`src/rtl/eyetracker_pkg.sv`:
```
// rtl/eyetracker_pkg.sv - shared types and defaults for the divided-clock monitor
//
// Purpose: state encoding and default counter width shared by div_clk_monitor.
// Ports:   none (package).

package eyetracker_pkg;

  typedef enum logic [1:0] {
    IDLE   = 2'd0,
    FIRST  = 2'd1,
    TRACK  = 2'd2,
    LOCKED = 2'd3
  } dcm_state_t;

  localparam int DCM_CNT_W = 8;

endpackage

```
`src/rtl/edge_sync.sv`:
```
// rtl/edge_sync.sv - synchroniser chain with registered rise/fall strobes
//
// Purpose: brings an asynchronous level into the clk domain and detects edges.
// Ports:
//   clk     in   system clock
//   rst_n   in   asynchronous active-low reset
//   din     in   asynchronous level to synchronise
//   rise    out  combinational rise (valid the cycle before rise_q)
//   fall    out  combinational fall (valid the cycle before fall_q)
//   rise_q  out  registered one-cycle rise strobe
//   fall_q  out  registered one-cycle fall strobe

module edge_sync #(
  parameter int SYNC_STAGES = 2
) (
  input  logic clk,
  input  logic rst_n,
  input  logic din,
  output logic rise,
  output logic fall,
  output logic rise_q,
  output logic fall_q
);

  logic [SYNC_STAGES-1:0] sync;
  logic                   prev;
  logic                   sync_last;

  assign sync_last = sync[SYNC_STAGES-1];
  assign rise      = sync_last & ~prev;
  assign fall      = ~sync_last & prev;

  always_ff @(posedge clk or negedge rst_n) begin
    if (!rst_n) begin
      sync   <= '0;
      prev   <= 1'b0;
      rise_q <= 1'b0;
      fall_q <= 1'b0;
    end else begin
      sync   <= {sync[SYNC_STAGES-2:0], din};
      prev   <= sync_last;
      rise_q <= rise;
      fall_q <= fall;
    end
  end

endmodule

```
`src/rtl/div_clk_monitor.sv`:
```
// rtl/div_clk_monitor.sv - measures period/high time of a divided clock in the CLK domain
//
// Purpose: edge strobes, period and high-time reporting, lock and timeout for a
//          slow divided clock sampled by the fast system clock.
// Ports:
//   CLK          in   system clock (rising edge)
//   RST_N        in   asynchronous active-low reset
//   iDIV_CLK     in   divided clock to measure, asynchronous to CLK
//   oRISE        out  one-cycle strobe per synchronised rising edge
//   oFALL        out  one-cycle strobe per synchronised falling edge
//   oMEAS_VALID  out  one-cycle strobe; oPERIOD/oHIGH updated this cycle
//   oPERIOD      out  CLK cycles between the last two rising edges
//   oHIGH        out  CLK cycles from previous rise to the following fall
//   oLOCKED      out  high while the period is stable
//   oTIMEOUT     out  high while no rise has arrived for 2^CNT_W-1 cycles

module div_clk_monitor
  import eyetracker_pkg::*;
#(
  parameter int CNT_W       = DCM_CNT_W,
  parameter int SYNC_STAGES = 2,
  parameter int LOCK_COUNT  = 4,
  parameter int TOL         = 1
) (
  input  logic             CLK,
  input  logic             RST_N,
  input  logic             iDIV_CLK,
  output logic             oRISE,
  output logic             oFALL,
  output logic             oMEAS_VALID,
  output logic [CNT_W-1:0] oPERIOD,
  output logic [CNT_W-1:0] oHIGH,
  output logic             oLOCKED,
  output logic             oTIMEOUT
);

  localparam int               MC_W     = $clog2(LOCK_COUNT + 1);
  localparam logic [CNT_W-1:0] PCNT_MAX = '1;
  localparam logic [CNT_W:0]   TOL_V    = (CNT_W + 1)'(TOL);
  localparam logic [MC_W-1:0]  LOCK_V   = MC_W'(LOCK_COUNT);

  logic rise;
  logic fall;

  edge_sync #(
    .SYNC_STAGES(SYNC_STAGES)
  ) u_edge_sync (
    .clk    (CLK),
    .rst_n  (RST_N),
    .din    (iDIV_CLK),
    .rise   (rise),
    .fall   (fall),
    .rise_q (oRISE),
    .fall_q (oFALL)
  );

  dcm_state_t       state, state_n;
  logic [CNT_W-1:0] pcnt, hcnt, last_period, last_n;
  logic [MC_W-1:0]  match_cnt, match_n, match_inc;
  logic [CNT_W:0]   diff;
  logic             in_tol;
  logic             report;
  logic             timeout_n;

  // The combinational rise lines up with the edge that registers oRISE, so
  // pcnt still holds the full rise-to-rise count when it is reported.
  always_ff @(posedge CLK or negedge RST_N) begin
    if (!RST_N) begin
      pcnt <= '0;
      hcnt <= '0;
    end else begin
      if (rise) begin
        pcnt <= CNT_W'(1);
      end else if (pcnt != PCNT_MAX) begin
        pcnt <= pcnt + 1'b1;
      end
      // Clearing on rise makes a missing fall report a high time of 0.
      if (rise) begin
        hcnt <= '0;
      end else if (fall) begin
        hcnt <= pcnt;
      end
    end
  end

  assign diff      = (pcnt >= last_period) ? ({1'b0, pcnt} - {1'b0, last_period})
                                           : ({1'b0, last_period} - {1'b0, pcnt});
  assign in_tol    = (diff <= TOL_V);
  assign match_inc = match_cnt + MC_W'(1);

  always_comb begin
    state_n   = state;
    match_n   = match_cnt;
    last_n    = last_period;
    report    = 1'b0;
    timeout_n = oTIMEOUT;
    if (rise) begin
      timeout_n = 1'b0;
      unique case (state)
        IDLE: begin
          state_n = FIRST;
        end
        FIRST: begin
          report  = 1'b1;
          state_n = TRACK;
          match_n = '0;
          last_n  = pcnt;
        end
        TRACK: begin
          report = 1'b1;
          last_n = pcnt;
          if (in_tol) begin
            match_n = match_inc;
            if (match_inc == LOCK_V) begin
              state_n = LOCKED;
            end
          end else begin
            match_n = '0;
          end
        end
        LOCKED: begin
          report = 1'b1;
          last_n = pcnt;
          if (!in_tol) begin
            state_n = TRACK;
            match_n = '0;
          end
        end
        default: begin
          state_n = IDLE;
        end
      endcase
    end else if (pcnt >= PCNT_MAX - 1'b1) begin
      // pcnt reaches saturation on this edge (or is already there).
      state_n   = IDLE;
      match_n   = '0;
      timeout_n = 1'b1;
    end
  end

  always_ff @(posedge CLK or negedge RST_N) begin
    if (!RST_N) begin
      state       <= IDLE;
      match_cnt   <= '0;
      last_period <= '0;
      oMEAS_VALID <= 1'b0;
      oPERIOD     <= '0;
      oHIGH       <= '0;
      oTIMEOUT    <= 1'b0;
    end else begin
      state       <= state_n;
      match_cnt   <= match_n;
      last_period <= last_n;
      oMEAS_VALID <= report;
      oTIMEOUT    <= timeout_n;
      if (report) begin
        oPERIOD <= pcnt;
        oHIGH   <= hcnt;
      end
    end
  end

  assign oLOCKED = (state == LOCKED);

endmodule

```
`config.mk`:
```
export PLATFORM = ihp-sg13g2
export DESIGN_NAME = div_clk_monitor
export DESIGN_NICKNAME = d
export VERILOG_FILES = /design/src/rtl/eyetracker_pkg.sv /design/src/rtl/edge_sync.sv /design/src/rtl/div_clk_monitor.sv
export SDC_FILE = /design/constraint.sdc
export NUM_CORES = 1
export LEC_CHECK = 0
export BUFFER_PORTS_ARGS = -buffer_cell sg13g2_buf_2
export CAP_MARGIN = 20
export CORE_MARGIN = 20
export CORE_UTILIZATION = 48
export DETAILED_ROUTE_END_ITERATION = 6
export PLACE_DENSITY = 0.7
export SETUP_SLACK_MARGIN = 0.2
export SYNTH_ARGS = -nofsm -noshare
export SYNTH_HDL_FRONTEND = slang
export SYNTH_SLANG_ARGS = --single-unit
export TNS_END_PERCENT = 10
```
`constraint.sdc`:
```
create_clock -name CLK -period 1.91 [get_ports CLK]
set_input_delay 0.0955 -clock CLK [delete_from_list [all_inputs] [get_ports CLK]]
set_output_delay 0.0955 -clock CLK [all_outputs]
set_load 0.02 [all_outputs]
```
; ---- Word level (Yosys, flattened, before mapping)
; Index checks and enable logic that the tools add are counted.
[word_totals]
regBits = 52
inputBits = 3
out_inout_bits = 21
elab_cells = 61
[classes]
add_sub_neg = 4
magnitude_cmp = 3
n_eq_ne = 9
n_mux = 20
bitwise = 4
n_reduce_logical = 8
[ops]
columns = cell, n
row1 = 2-to-1 mux 8 bit, 4
row2 = subtractor 8 x 8 -> 9 bit, 2
row3 = 2-to-1 mux 3 bit, 4
row4 = 2-to-1 mux 2 bit, 5
row5 = "<= comparator 9 x 1 -> 1 bit, second input constant", 1
row6 = 2-to-1 mux 9 bit, 1
row7 = "inequality test 3 bit, second input constant", 3
row8 = case mux 3 bit (3 select lines), 1
row9 = "adder 8 x 1 -> 8 bit, second input constant", 1
row10 = greater-or-equal comparator 8 bit, 1
row11 = "greater-or-equal comparator 8 bit, second input constant", 1
row12 = "inequality test 8 bit, second input constant", 1
row13 = case mux 2 bit (4 select lines), 1
row14 = nonzero test 2 bit, 3
row15 = "== test 2 bit, second input constant", 2
row16 = 2-to-1 mux 1 bit, 4
row17 = "inequality test 4 bit, second input constant", 1
row18 = AND reduction 4 bit, 1
row19 = "adder 3 x 1 -> 3 bit, second input constant", 1
row20 = "== test 3 bit, second input constant", 1
row21 = AND reduction 3 bit, 1
row22 = OR reduction 3 bit, 1
row23 = AND 1 bit, 2
row24 = "== test 2 x 1 -> 1 bit, second input constant", 1
row25 = 3 further kinds, 4

; ---- Logic depth before layout (Yosys ltp)
; Gate-level depths: netlist of the first run.
[depth]
word_depth = 6
mapped_depth = 12
ltp_nobuf = 10

; ---- By module
; A second synthesis of the first run with hierarchy kept.
[hier_totals]
hier_cells = 321
area_unflattened_um2 = 4898.7
[by_module_without_submodules]
columns = module, n_inst, cells_each, area_per_inst_um2, seq_area_each_um2
row1 = div_clk_monitor, 1, 314, 4635.6, 1910.6
row2 = edge_sync, 1, 7, 263.1, 244.9

; ---- Worst setup path before layout of the first run
; OpenSTA, ideal clock, no wires.
[synth_timing]
path_type = flip-flop to flip-flop
from = register, netlist name oPERIOD[3]
to = register state[0]
setup_time_ns = 0.121
t_arrival_ns = 1.836
required_time_ns = 1.789
setup_slack_ns = -0.047
stages_incl_launch_ff = 13
n_path_buf = 2
period_less_slack_ns = 1.957
path_cell_list = dfrbpq_1 buf_1 nor2b_1 o21ai_1 a21oi_1 nor4_1 or2_1 buf_4 mux2_1 xor2_1 nor4_2 nand4_1 nand3_1
[synth_rtl]
columns = item, line
row1 = end signal: assignment, div_clk_monitor.sv:151  ; state <= state_n;
row2 = end: declaration, div_clk_monitor.sv:57  ; dcm_state_t state, state_n;

; ---- Worst setup path in the final report of the first run
[layout_timing]
from = register pcnt[6]
to = register match_cnt[0]
[layout_between]
elab_chain_cells = 6
word_cells_on_any_way = 12
classes_between = add/sub: 2 / order compare: 3 / eq/ne: 1 / mux: 4 / reduce/logical: 2
[layout_rtl]
columns = item, line
row1 = start: declaration, div_clk_monitor.sv:58  ; logic [CNT_W-1:0] pcnt, hcnt, last_period, last_n;
row2 = start signal: assignment, div_clk_monitor.sv:75  ; pcnt <= pcnt + 1'b1;
row3 = "subtractor 8 x 8 -> 9 bit, or another cell as far along", div_clk_monitor.sv:87  ; : ({1'b0, last_period} - {1'b0, pcnt});
row4 = 2-to-1 mux 9 bit, div_clk_monitor.sv:86  ; assign diff = (pcnt >= last_period) ? ({1'b0, pcnt} - {1'b0, last_period})
row5 = <= comparator 9 x 1 -> 1 bit, div_clk_monitor.sv:88  ; assign in_tol = (diff <= TOL_V);
row6 = 2-to-1 mux 3 bit, div_clk_monitor.sv:112  ; if (in_tol) begin
row7 = case mux 3 bit (3 select lines), div_clk_monitor.sv:99  ; unique case (state)
row8 = 2-to-1 mux 3 bit, div_clk_monitor.sv:97  ; if (rise) begin
row9 = end signal: assignment, div_clk_monitor.sv:152  ; match_cnt <= match_n;
row10 = end: declaration, div_clk_monitor.sv:59  ; logic [MC_W-1:0] match_cnt, match_n, match_inc;
; Parallel ways exist; a longest one is shown, timed or not.
; A chain may end at the register's enable or synchronous reset.

==> metrics.txt, run 1 <==
CTS max path bufs 2; synthesized netlist cell count 290; Fill cells about 500; Comb power frac 41.8%; yosys warns 1; crit path launch type flop; clock skew around 9.3 ps; # setup viols final 0; total CTS buffers 9; GPL Wtd Cong ~0.5; sw frac 30.2%; synth cell count leaders dfrbpq_1 (44), nand2_1 (30), mux2_1 (25); Worst Tran Pin Value 347 ps; hpwl dp 6830 µm; peak supply drop 0.00432 V; DR DRC count 0; Total GRT Usage 6.50%; min setup slack post-route 85.3 ps; Die X 139 µm; Mapped Area 0.00468 mm²; via count 2317; CTS H-tree lvls 3; Metal4 routed WL 201 µm; Iter 0 DRT Violations 130; CP max FO 5; final hold violations 0; CTS tree built; Seq cells post-synth 44; DP Area 0.00514 mm²; RSZ-0062 raised after global routing true; crit-path max cell delay ~220 ps; vias in the first global route 2358; NetSw 0.985 mW; Distinct cells, synth 31; fin area 0.00552 mm²; Syn Nets between 200 and 300; Setup Crit Path Kind reg2reg; root buf cell buf_4; min Tclk post-route 1820 ps; worst hold start u_edge_sync.sync[0]; Placement Setup Slack -46.1 ps; Die Y between 100 and 150 µm; crit path cell chain xnor2_1, nand4_1, buf_2, nor3_2, or4_1, and4_1, xor2_1, nand4_1, nor4_2, buf_2, nand4_1, nand3_1; initial antenna violation count 0; Setup TNS 0 ps; # rows 25; Pins Over Slew Limit 0; Via density 6.03; Mapped Avg Cell Area 16.1 µm²; fraction of power consumed by the clock network 11.7%; Critical Path AT approximately 1900 ps; outcome finished clean; Yosys top cell by area dfrbpq_1; WP data required 2010 ps; Port Buffer Count 23; Metal2 wire length between 4000 and 5000 µm; CP dominant cell by count nand4_1; DIE AREA 0.0193 mm²; Core Area 0.00930 mm²; max-fanout violation count 0; post-detailed-route count of antenna-violating nets 0; period utilization 95.5%; Pint around 2.3 mW; fin nets 385; Rel. slew slack 86.2%; area share of the largest cell type after synthesis 46.0%; Hold Path Class reg2reg; post-synthesis sequential area ratio around 46%; clock slew at reported path FFs 40 ps; crit path from pcnt[6]; Ports 24; GRT overflow 0; WL final 8850 µm; Antenna diodes 0; largest net degree at the start of global routing 9; area of the multi-input gates 0.00233 mm²; share of power burned in registers 46.5%; routed length per instance 23.0 µm; Layout area overhead 18.0%; layout cell share with drive strength beyond 1 between 10% and 20%; clk sinks 44; Well-Tap Cells 0; most frequent cell after synthesis dfrbpq_1; Synth area leaders dfrbpq_1 (46%), mux2_1 (9.7%), nand2_1 (4.6%), o21ai_1 (4.6%), a21oi_1 (3.5%); Register Area approximately 0.0022 mm²; slowest cell on the critical path dfrbpq_2; WL Metal3 4050 µm; pwr/cell area 590 mW/mm²; Worst Setup End Kind flop; Reg-to-Reg Start pcnt[6]; maxcap violations 0; leakage between 200 and 300 nW; main flop type after synthesis dfrbpq_1; Clock Latency Late Sink 230 ps; starting density of the core around half; DRT Pass-1 Iters 4; first-pass GRT wire length 14500 µm; fmax roughly 550 MHz
## per-layer routing
layer   share of wire (%)  global-route usage, %
Metal2                 52                   16.0
Metal3                 46                   10.7
Metal4                2.3                      0
Metal5                  0                      0
## sequential cells by signal (all words and copies together), names as in the netlist
register            count
oTIMEOUT                1
pcnt                    8
u_edge_sync.sync        2
u_edge_sync.fall_q      1
oHIGH                   8
u_edge_sync.prev        1
state                   2
match_cnt               3
oPERIOD                 8
u_edge_sync.rise_q      1
oMEAS_VALID             1
hcnt                    8
## cells in the final DEF (no fill, tap or decap), types with 4 or more instances in the layout
cell / Yosys / routed
buf_1: 8 / 61
dfrbpq_1: 44 / 36
buf_2: 3 / 32
nand2_1: 30 / 30
o21ai_1: 24 / 24
mux2_1: 25 / 24
inv_1: 19 / 23
nor2_1: 17 / 17
a21oi_1: 18 / 16
nand3_1: 13 / 13
and2_1: 9 / 9
nand2b_1: 9 / 9
nor3_1: 10 / 9
a22oi_1: 9 / 9
buf_4: 2 / 9
xnor2_1: 8 / 8
dfrbpq_2: 0 / 8
nand4_1: 7 / 7
nor2b_1: 8 / 6
nor4_2: 3 / 6
xor2_1: 4 / 4
## repair_timing
item / 4_1_cts / 5_1_grt
endpoints found under the hold margin: 1 / 0
setup buffers: 17 / 2
endpoints found under the setup margin: 4 / 4
hold buffers: 1 / 0
pin swaps: 14 / 13
gates resized for setup: 12 / 6
## layout make-up
cell class	instances	share of cell area, %
multi-input cells	213	42.1
flip-flops and latches	44	39.3
repair buffers	95	14.0
clock buffers	9	2.36
inverters	19	1.87
clock inverters	4	0.394
## metrics by stage
step	cells	utilization, %	hold slack (ps)	power (mW)
global route	384	59.4	212	3.43
global placement	351	55.3	184	2.72
finish	384	59.4	200	3.26
detailed placement	351	55.3	190	2.74
CTS	382	59.0	201	3.25
floorplan	290	-	128	2.43
## worst paths after layout
kind	to	slack, ps	cells past startpoint
max in group asynchronous	u_edge_sync.fall_q	1180	4
min in group asynchronous	oPERIOD[6]	240	2
worst min register to register	u_edge_sync.sync[1]	200	0
worst min-delay path	u_edge_sync.sync[1]	200	0
worst max register to register	match_cnt[0]	90	12
worst max-delay path	match_cnt[0]	90	12
## critical path: cells and delay by family, from the launching register on
| family | cells | cell delay (ps) |
|---|---|---|
| simple gates | 8 | 1020 |
| buf+inv | 2 | 250 |
| xor+xnor | 2 | 230 |
| flops | 1 | 220 |
## kinds of logic (layout without fill, tap and decap cells)
| kind of cell | count (synthesis) | count (layout) | synth area share (%) |
|---|---|---|---|
| mux | 25 | 25 | 9.69 |
| buf+inv | 33 | 127 | 5.62 |
| compound gates | 54 | 54 | 11.1 |
| flops | 44 | 44 | 46.0 |
| xor+xnor | 12 | 12 | 3.72 |
| simple gates | 122 | 122 | 23.9 |
## power by group through the flow
stage          Clock, mW  Sequential [mW]  Combinational [mW]
6_report           0.381             1.52                1.36
5_1_grt            0.421             1.53                1.48
2_1_floorplan          0             1.56               0.870
4_1_cts            0.394             1.51                1.34
3_5_place_dp           0             1.53                1.21
3_3_place_gp           0             1.53                1.19
Power figures use the tool's default switching activity.
==> run 2, diff against run 1 <==
--- a/config.mk
+++ b/config.mk
@@ -5,12 +5,12 @@
 export SDC_FILE = /design/constraint.sdc
 export NUM_CORES = 1
 export LEC_CHECK = 0
-export BUFFER_PORTS_ARGS = -buffer_cell sg13g2_buf_2
 export CAP_MARGIN = 20
 export CORE_MARGIN = 20
 export CORE_UTILIZATION = 48
 export DETAILED_ROUTE_END_ITERATION = 6
-export PLACE_DENSITY = 0.7
+export DONT_BUFFER_PORTS = 1
+export PLACE_DENSITY = 0.67
 export SETUP_SLACK_MARGIN = 0.2
 export SYNTH_ARGS = -nofsm -noshare
 export SYNTH_HDL_FRONTEND = slang
==> metrics.txt, run 2 (synthesized netlist as in run 1, its figures left out) <==
fin nets 357 (-7.3%); Comb power frac 39.0% (-2.8 points); DIE AREA 0.0193 mm² (unchanged); Total GRT Usage 6.82% (+0.31 points); Well-Tap Cells 0 (unchanged); Port Buffer Count 0 (-100%); first-pass GRT wire length 14800 µm (+2.2%); R2R Setup Slk 60 ps (-30 ps); Die Y 139 µm (unchanged); Worst Path Buf+Inv 2 (unchanged); CTS max path bufs 2 (unchanged); Clock Latency Late Sink 230 ps (about the same); GRT overflow 0 (unchanged); min setup slack post-route 55.8 ps (-29.5 ps); CTS tree built; routed length per instance 25.9 µm (+12%); crit-path max cell delay 200 ps (-20 ps); Antenna diodes 0 (unchanged); period utilization 97.1% (+1.5 points); outcome finished clean; sw frac 30.2% (about the same); clock slew at reported path FFs 50 ps (about the same); DRT Pass-1 Iters 4 (unchanged); crit path launch type flop; CTS H-tree lvls 3 (unchanged); Final Non-Filler Cells 359 (-6.5%); hpwl dp 6720 µm (-1.6%); root buf cell buf_4; min Tclk post-route 1850 ps (+29.5 ps); starting density of the core 50.4% (unchanged); Placement Setup Slack -64.5 ps (-18.4 ps); # rows 25 (unchanged); NetSw 0.961 mW (-2.4%); initial antenna violation count 0 (unchanged); Pins Over Slew Limit 0 (unchanged); fmax 539 MHz (-1.6%); most common cell after layout, fill and taps aside buf_1; Iter 0 DRT Violations 146 (+12%); crit path cell chain nor2b_1, o21ai_1, buf_1, a21oi_2, nor4_2, or2_2, mux2_1, xor2_1, nor4_2, buf_2, nand2_2, o21ai_1; Ports 24 (unchanged); clk sinks 44 (unchanged); peak supply drop 0.00668 V (+55%); share of power burned in registers 48.3% (+1.8 points); vias in the first global route 2288 (-3.0%); post-detailed-route count of antenna-violating nets 0 (unchanged); Fill cells 507 (+1.6%); slowest cell on the critical path dfrbpq_2; fraction of power consumed by the clock network 12.7% (+1.0 points); Rel. slew slack 86.5% (+0.35 points); pwr/cell area 601 mW/mm² (+1.8%); Layout area overhead 13.1%; Critical Path AT 1950 ps (+20 ps); fin area 0.00529 mm² (-4.2%); largest net degree at the start of global routing 14 (+5); Worst Setup End Kind flop; max-fanout violation count 0 (unchanged); Worst Tran Pin Value 338 ps (-8.76 ps); dpl cells 324 (-7.7%); DR DRC count 0 (unchanged); Pint 2.22 mW (-2.4%); Hold Path Class reg2reg; clock skew 7.75 ps (-1.57 ps); WP data required 2010 ps (about the same); RSZ-0062 raised after global routing true; CP max FO 7 (+2); Setup Crit Path Kind reg2reg; Final Total Pwr 3.18 mW (-2.4%); WL final 9310 µm (+5.2%); Via density 6.42 (+6.4%); layout cell share with drive strength beyond 1 8.64% (-8.3 points); Die X 139 µm (unchanged); # setup viols final 0 (unchanged); DP Area 0.00490 mm² (-4.7%); Core Area 0.00930 mm² (unchanged); GPL Wtd Cong 0.477 (-2.7%); Worst path top cell family by delay simple AND/OR/NAND/NOR gates; leakage 278 nW (+4.7%); maxcap violations 0 (unchanged); via count 2304 (-0.56%); final hold violations 0 (unchanged); most frequent cells in the layout buf_1 (61), dfrbpq_1 (39), nand2_1 (30); total CTS buffers 9 (unchanged)
==> run 2: changes by cell type in the layout (fill, tap and decap cells not counted), sizes merged <==
| cell | delta |
|---|---|
| buf | -30 |
| dlygate4sd3 | +5 |
==> run 2: timing repair <==
| item | CTS | global route |
|---|---|---|
| hold endpoints to repair | 14 | 0 |
| hold buffers | 6 | 0 |
| resized for setup | 3 | 5 |
| cloned | 0 | 0 |
| endpoints found under the setup margin | 4 | 9 |
| pin swaps | 8 | 9 |
| setup buffers | 8 | 1 |
==> run 2: worst paths after layout <==
kind / start / to / cells after the start
setup / recovery: pcnt[3] / match_cnt[1] / 12
hold / removal: u_edge_sync.sync[0] / u_edge_sync.sync[1] / 0
setup reg to reg: pcnt[3] / match_cnt[1] / 12
min in group asynchronous: RST_N / hcnt[5] / 1
hold reg to reg: u_edge_sync.sync[0] / u_edge_sync.sync[1] / 0
max in group asynchronous: RST_N / hcnt[3] / 2
==> run 2: layout make-up <==
type / count / area [µm²] / share of cell area (%)
clock inverter: 4 / 21.8 / 0.411
timing repair buffer: 67 / 546 / 10.3
inverter: 19 / 103 / 1.95
clock buffer: 12 / 152 / 2.88
multi-input combinational: 213 / 2310 / 43.6
sequential: 44 / 2160 / 40.9
==> run 2: metrics by stage <==
step / setup TNS, ps / hold slack, ps / util [%]
floorplan: 0 / 128 / -
global placement: 0 / 128 / 52.7
detailed placement: -217 / 128 / 52.7
CTS: 0 / 201 / 56.4
global route: -195 / 210 / 56.9
finish: 0 / 198 / 56.9
==> run 2: power by group through the flow <==
stage | logic (mW) | registers, mW | clock network [mW]
after CTS | 1.21 | 1.54 | 0.415
after detailed placement | 1.14 | 1.55 | 0
final | 1.24 | 1.54 | 0.404
after global placement | 1.12 | 1.55 | 0
after global routing | 1.35 | 1.55 | 0.455
after floorplan | 0.870 | 1.56 | 0
==> run 2: layer usage <==
layer   routed length (µm)  GRT usage, %  vias up
Metal1                   -             -     1177
Metal2                4880          17.9     1058
Metal3                4000          10.2       65
Metal4                 385         0.193        4
Metal5                  40             0        -
==> run 3, diff against run 2 <==
--- a/config.mk
+++ b/config.mk
@@ -14,5 +14,6 @@
 export SETUP_SLACK_MARGIN = 0.2
 export SYNTH_ARGS = -nofsm -noshare
 export SYNTH_HDL_FRONTEND = slang
+export SYNTH_HIERARCHICAL = 1
 export SYNTH_SLANG_ARGS = --single-unit
 export TNS_END_PERCENT = 10
==> metrics.txt, run 3 <==
WL final 9240 µm (-0.67%); Total GRT Usage 6.37% (-0.45 points); Worst Tran Pin Value 383 ps (+44.9 ps); Via density 6.34 (-1.2%); main flop type after synthesis dfrbpq_1; Pins Over Slew Limit 0 (unchanged); synth cell count leaders dfrbpq_1 (44), nor2_1 (34), a21oi_1 (31); Placement Setup Slack -52.8 ps (+11.8 ps); clock slew at reported path FFs 50 ps (about the same); crit path launch type flop; clk sinks 44 (unchanged); Setup Crit Path Kind reg2reg; starting density of the core 49.5% (-0.91 points); worst hold start u_edge_sync/sync[0]; maxcap violations 0 (unchanged); Yosys top cell by area dfrbpq_1; Worst Path Buf+Inv 1 (-1); hold worst-path end u_edge_sync/sync[1]; leakage 293 nW (+5.3%); Pint 2.17 mW (-2.2%); GPL Wtd Cong 0.485 (+1.6%); DR DRC count 0 (unchanged); CTS tree built; initial antenna violation count 0 (unchanged); GRT overflow 0 (unchanged); Iter 0 DRT Violations 120 (-18%); routed length per instance 23.7 µm (-8.6%); share of power burned in registers 46.6% (-1.7 points); layout cell share with drive strength beyond 1 12.8% (+4.2 points); Syn Nets 324 (+11%); Die Y 141 µm (+1.6%); fmax 524 MHz (-2.8%); Port Buffer Count 0 (unchanged); Critical Path AT 2010 ps (+60 ps); Setup TNS 0 ps (unchanged); area share of the largest cell type after synthesis 44.0% (-2.0 points); vias in the first global route 2420 (+5.8%); Worst path top cell family by delay simple AND/OR/NAND/NOR gates; Antenna diodes 0 (unchanged); Hold Path Class reg2reg; Clock Latency Late Sink 230 ps (about the same); Distinct cells, synth 32 (+3.2%); Seq cells post-synth 44 (unchanged); Die X 141 µm (+1.6%); most common cell after layout, fill and taps aside buf_1; Worst Setup End Kind flop; Hold Crit Depth 0 (unchanged); slowest cell on the critical path or4_1; sw frac 31.0% (+0.82 points); largest net degree at the start of global routing 45 (+31); outcome finished clean; DIE AREA 0.0199 mm² (+3.3%); first-pass GRT wire length 14500 µm (-2.3%); fraction of power consumed by the clock network 12.7% (about the same); crit path cell chain xor2_1, or4_1, or4_1, nand4_1, nand2_2, a221oi_1, nand4_1, buf_2, or4_1, a21oi_2, a21o_1; peak supply drop 0.00498 V (-25%); Well-Tap Cells 0 (unchanged); Mapped Avg Cell Area 15.3 µm² (-5.5%); period utilization 99.9% (+2.8 points); CP dominant cell by count or4_1; most frequent cell after synthesis dfrbpq_1; CTS H-tree lvls 3 (unchanged); # setup viols final 0 (unchanged); Ports 24 (unchanged); yosys warns 4 (+3); clock skew 7.24 ps (-0.519 ps); fin nets 389 (+9.0%); Layout area overhead 12.9%; Hold Slack 200 ps (+2.74 ps); Rel. slew slack 84.7% (-1.8 points); crit-path max cell delay 230 ps (+30 ps); total CTS buffers 9 (unchanged); Mapped Area 0.00490 mm² (+4.6%); Reg-to-Reg Start oPERIOD[5]; Comb power frac 40.7% (+1.7 points); pwr/cell area 569 mW/mm² (-5.3%); max-fanout violation count 0 (unchanged); post-synthesis sequential area ratio 44.0% (-2.0 points); Worst Reg2Reg Path Length in Cells 11 (-1); NetSw 0.977 mW (+1.6%); WP data required 2020 ps (about the same); post-detailed-route count of antenna-violating nets 0 (unchanged); Crit. path cell count 11 (-1); via count 2472 (+7.3%); most frequent cells in the layout buf_1 (52), dfrbpq_1 (39), nor2_1 (33); Core Area 0.00991 mm² (+6.5%); min setup slack post-route 2.43 ps (-53.4 ps); hpwl dp 6780 µm (+1.0%); final hold violations 0 (unchanged); root buf cell buf_4; DRT Pass-1 Iters 4 (unchanged); RSZ-0062 raised after global routing true; Worst R2R End match_cnt[2]; synthesized netlist cell count 321 (+11%); # rows 26 (+4.0%); CTS max path bufs 2 (unchanged); min Tclk post-route 1910 ps (+53.4 ps); R2R Setup Slk 2 ps (-50 ps); CP max FO 5 (-2); Synth area leaders dfrbpq_1 (44%), a21oi_1 (5.7%), nor2_1 (5.0%), o21ai_1 (4.6%), mux2_1 (4.4%)
==> run 3: worst max-delay path by stage <==
stage               slack [ps]      endpoint       start
finish                       2  match_cnt[2]  oPERIOD[5]
global route              -120  match_cnt[2]     pcnt[1]
CTS                         40  match_cnt[2]     pcnt[1]
detailed placement         -50  match_cnt[2]     pcnt[3]
global placement           -50      state[0]     pcnt[3]
floorplan                    4  match_cnt[0]  oPERIOD[5]
==> run 3: cells by family (layout without fill, tap and decap cells) <==
kind of cell           after synthesis  in the layout  share of synthesized area (%)
AO/OA/AOI/OAI                       73             73                           14.8
XOR/XNOR                             9              9                           2.67
buffers and inverters               32            101                           6.44
flip-flops                          44             44                           44.0
multiplexers                        13             13                           4.85
AND/OR/NAND/NOR                    150            150                           27.2
==> run 3: through the flow <==
stage                     total power [mW]  util, %  cells  instance area (µm²)
after floorplan                       2.29        -    321                 4900
after global placement                2.58     51.3    358                 5080
after detailed placement              2.59     51.3    358                 5080
after CTS                             3.12     54.9    381                 5440
after global routing                  3.32     55.8    390                 5530
final                                 3.15     55.8    390                 5530
==> run 3: power by group through the flow <==
stage / Clock (mW) / Combinational [mW] / Sequential (mW)
6_report: 0.400 / 1.28 / 1.47
3_3_place_gp: 0 / 1.11 / 1.47
4_1_cts: 0.413 / 1.23 / 1.47
5_1_grt: 0.445 / 1.40 / 1.47
2_1_floorplan: 0 / 0.808 / 1.48
3_5_place_dp: 0 / 1.12 / 1.47
==> run 3: metal layers <==
| metal | GRT usage [%] | up-vias | routed length (µm) |
|---|---|---|---|
| Metal5 | 0 | - | 0 |
| Metal4 | 0 | 0 | 287 |
| Metal3 | 9.75 | 53 | 3950 |
| Metal2 | 16.6 | 1128 | 5010 |
| Metal1 | - | 1291 | - |
==> run 3: final cells by class <==
| cell class | count | area, µm² |
|---|---|---|
| clock inverters | 4 | 21.8 |
| fillers | 588 | 4370 |
| multi-input cells | 245 | 2490 |
| flip-flops and latches | 44 | 2160 |
| clock buffers | 11 | 145 |
| inverters | 16 | 88.9 |
| repair buffers | 70 | 619 |
==> run 3: what timing repair did <==
item	CTS	global route
gates resized for setup	23	7
hold buffers	2	0
pin swaps	15	7
endpoints found under the setup margin	4	4
endpoints found under the hold margin	45	0
setup buffers	6	2
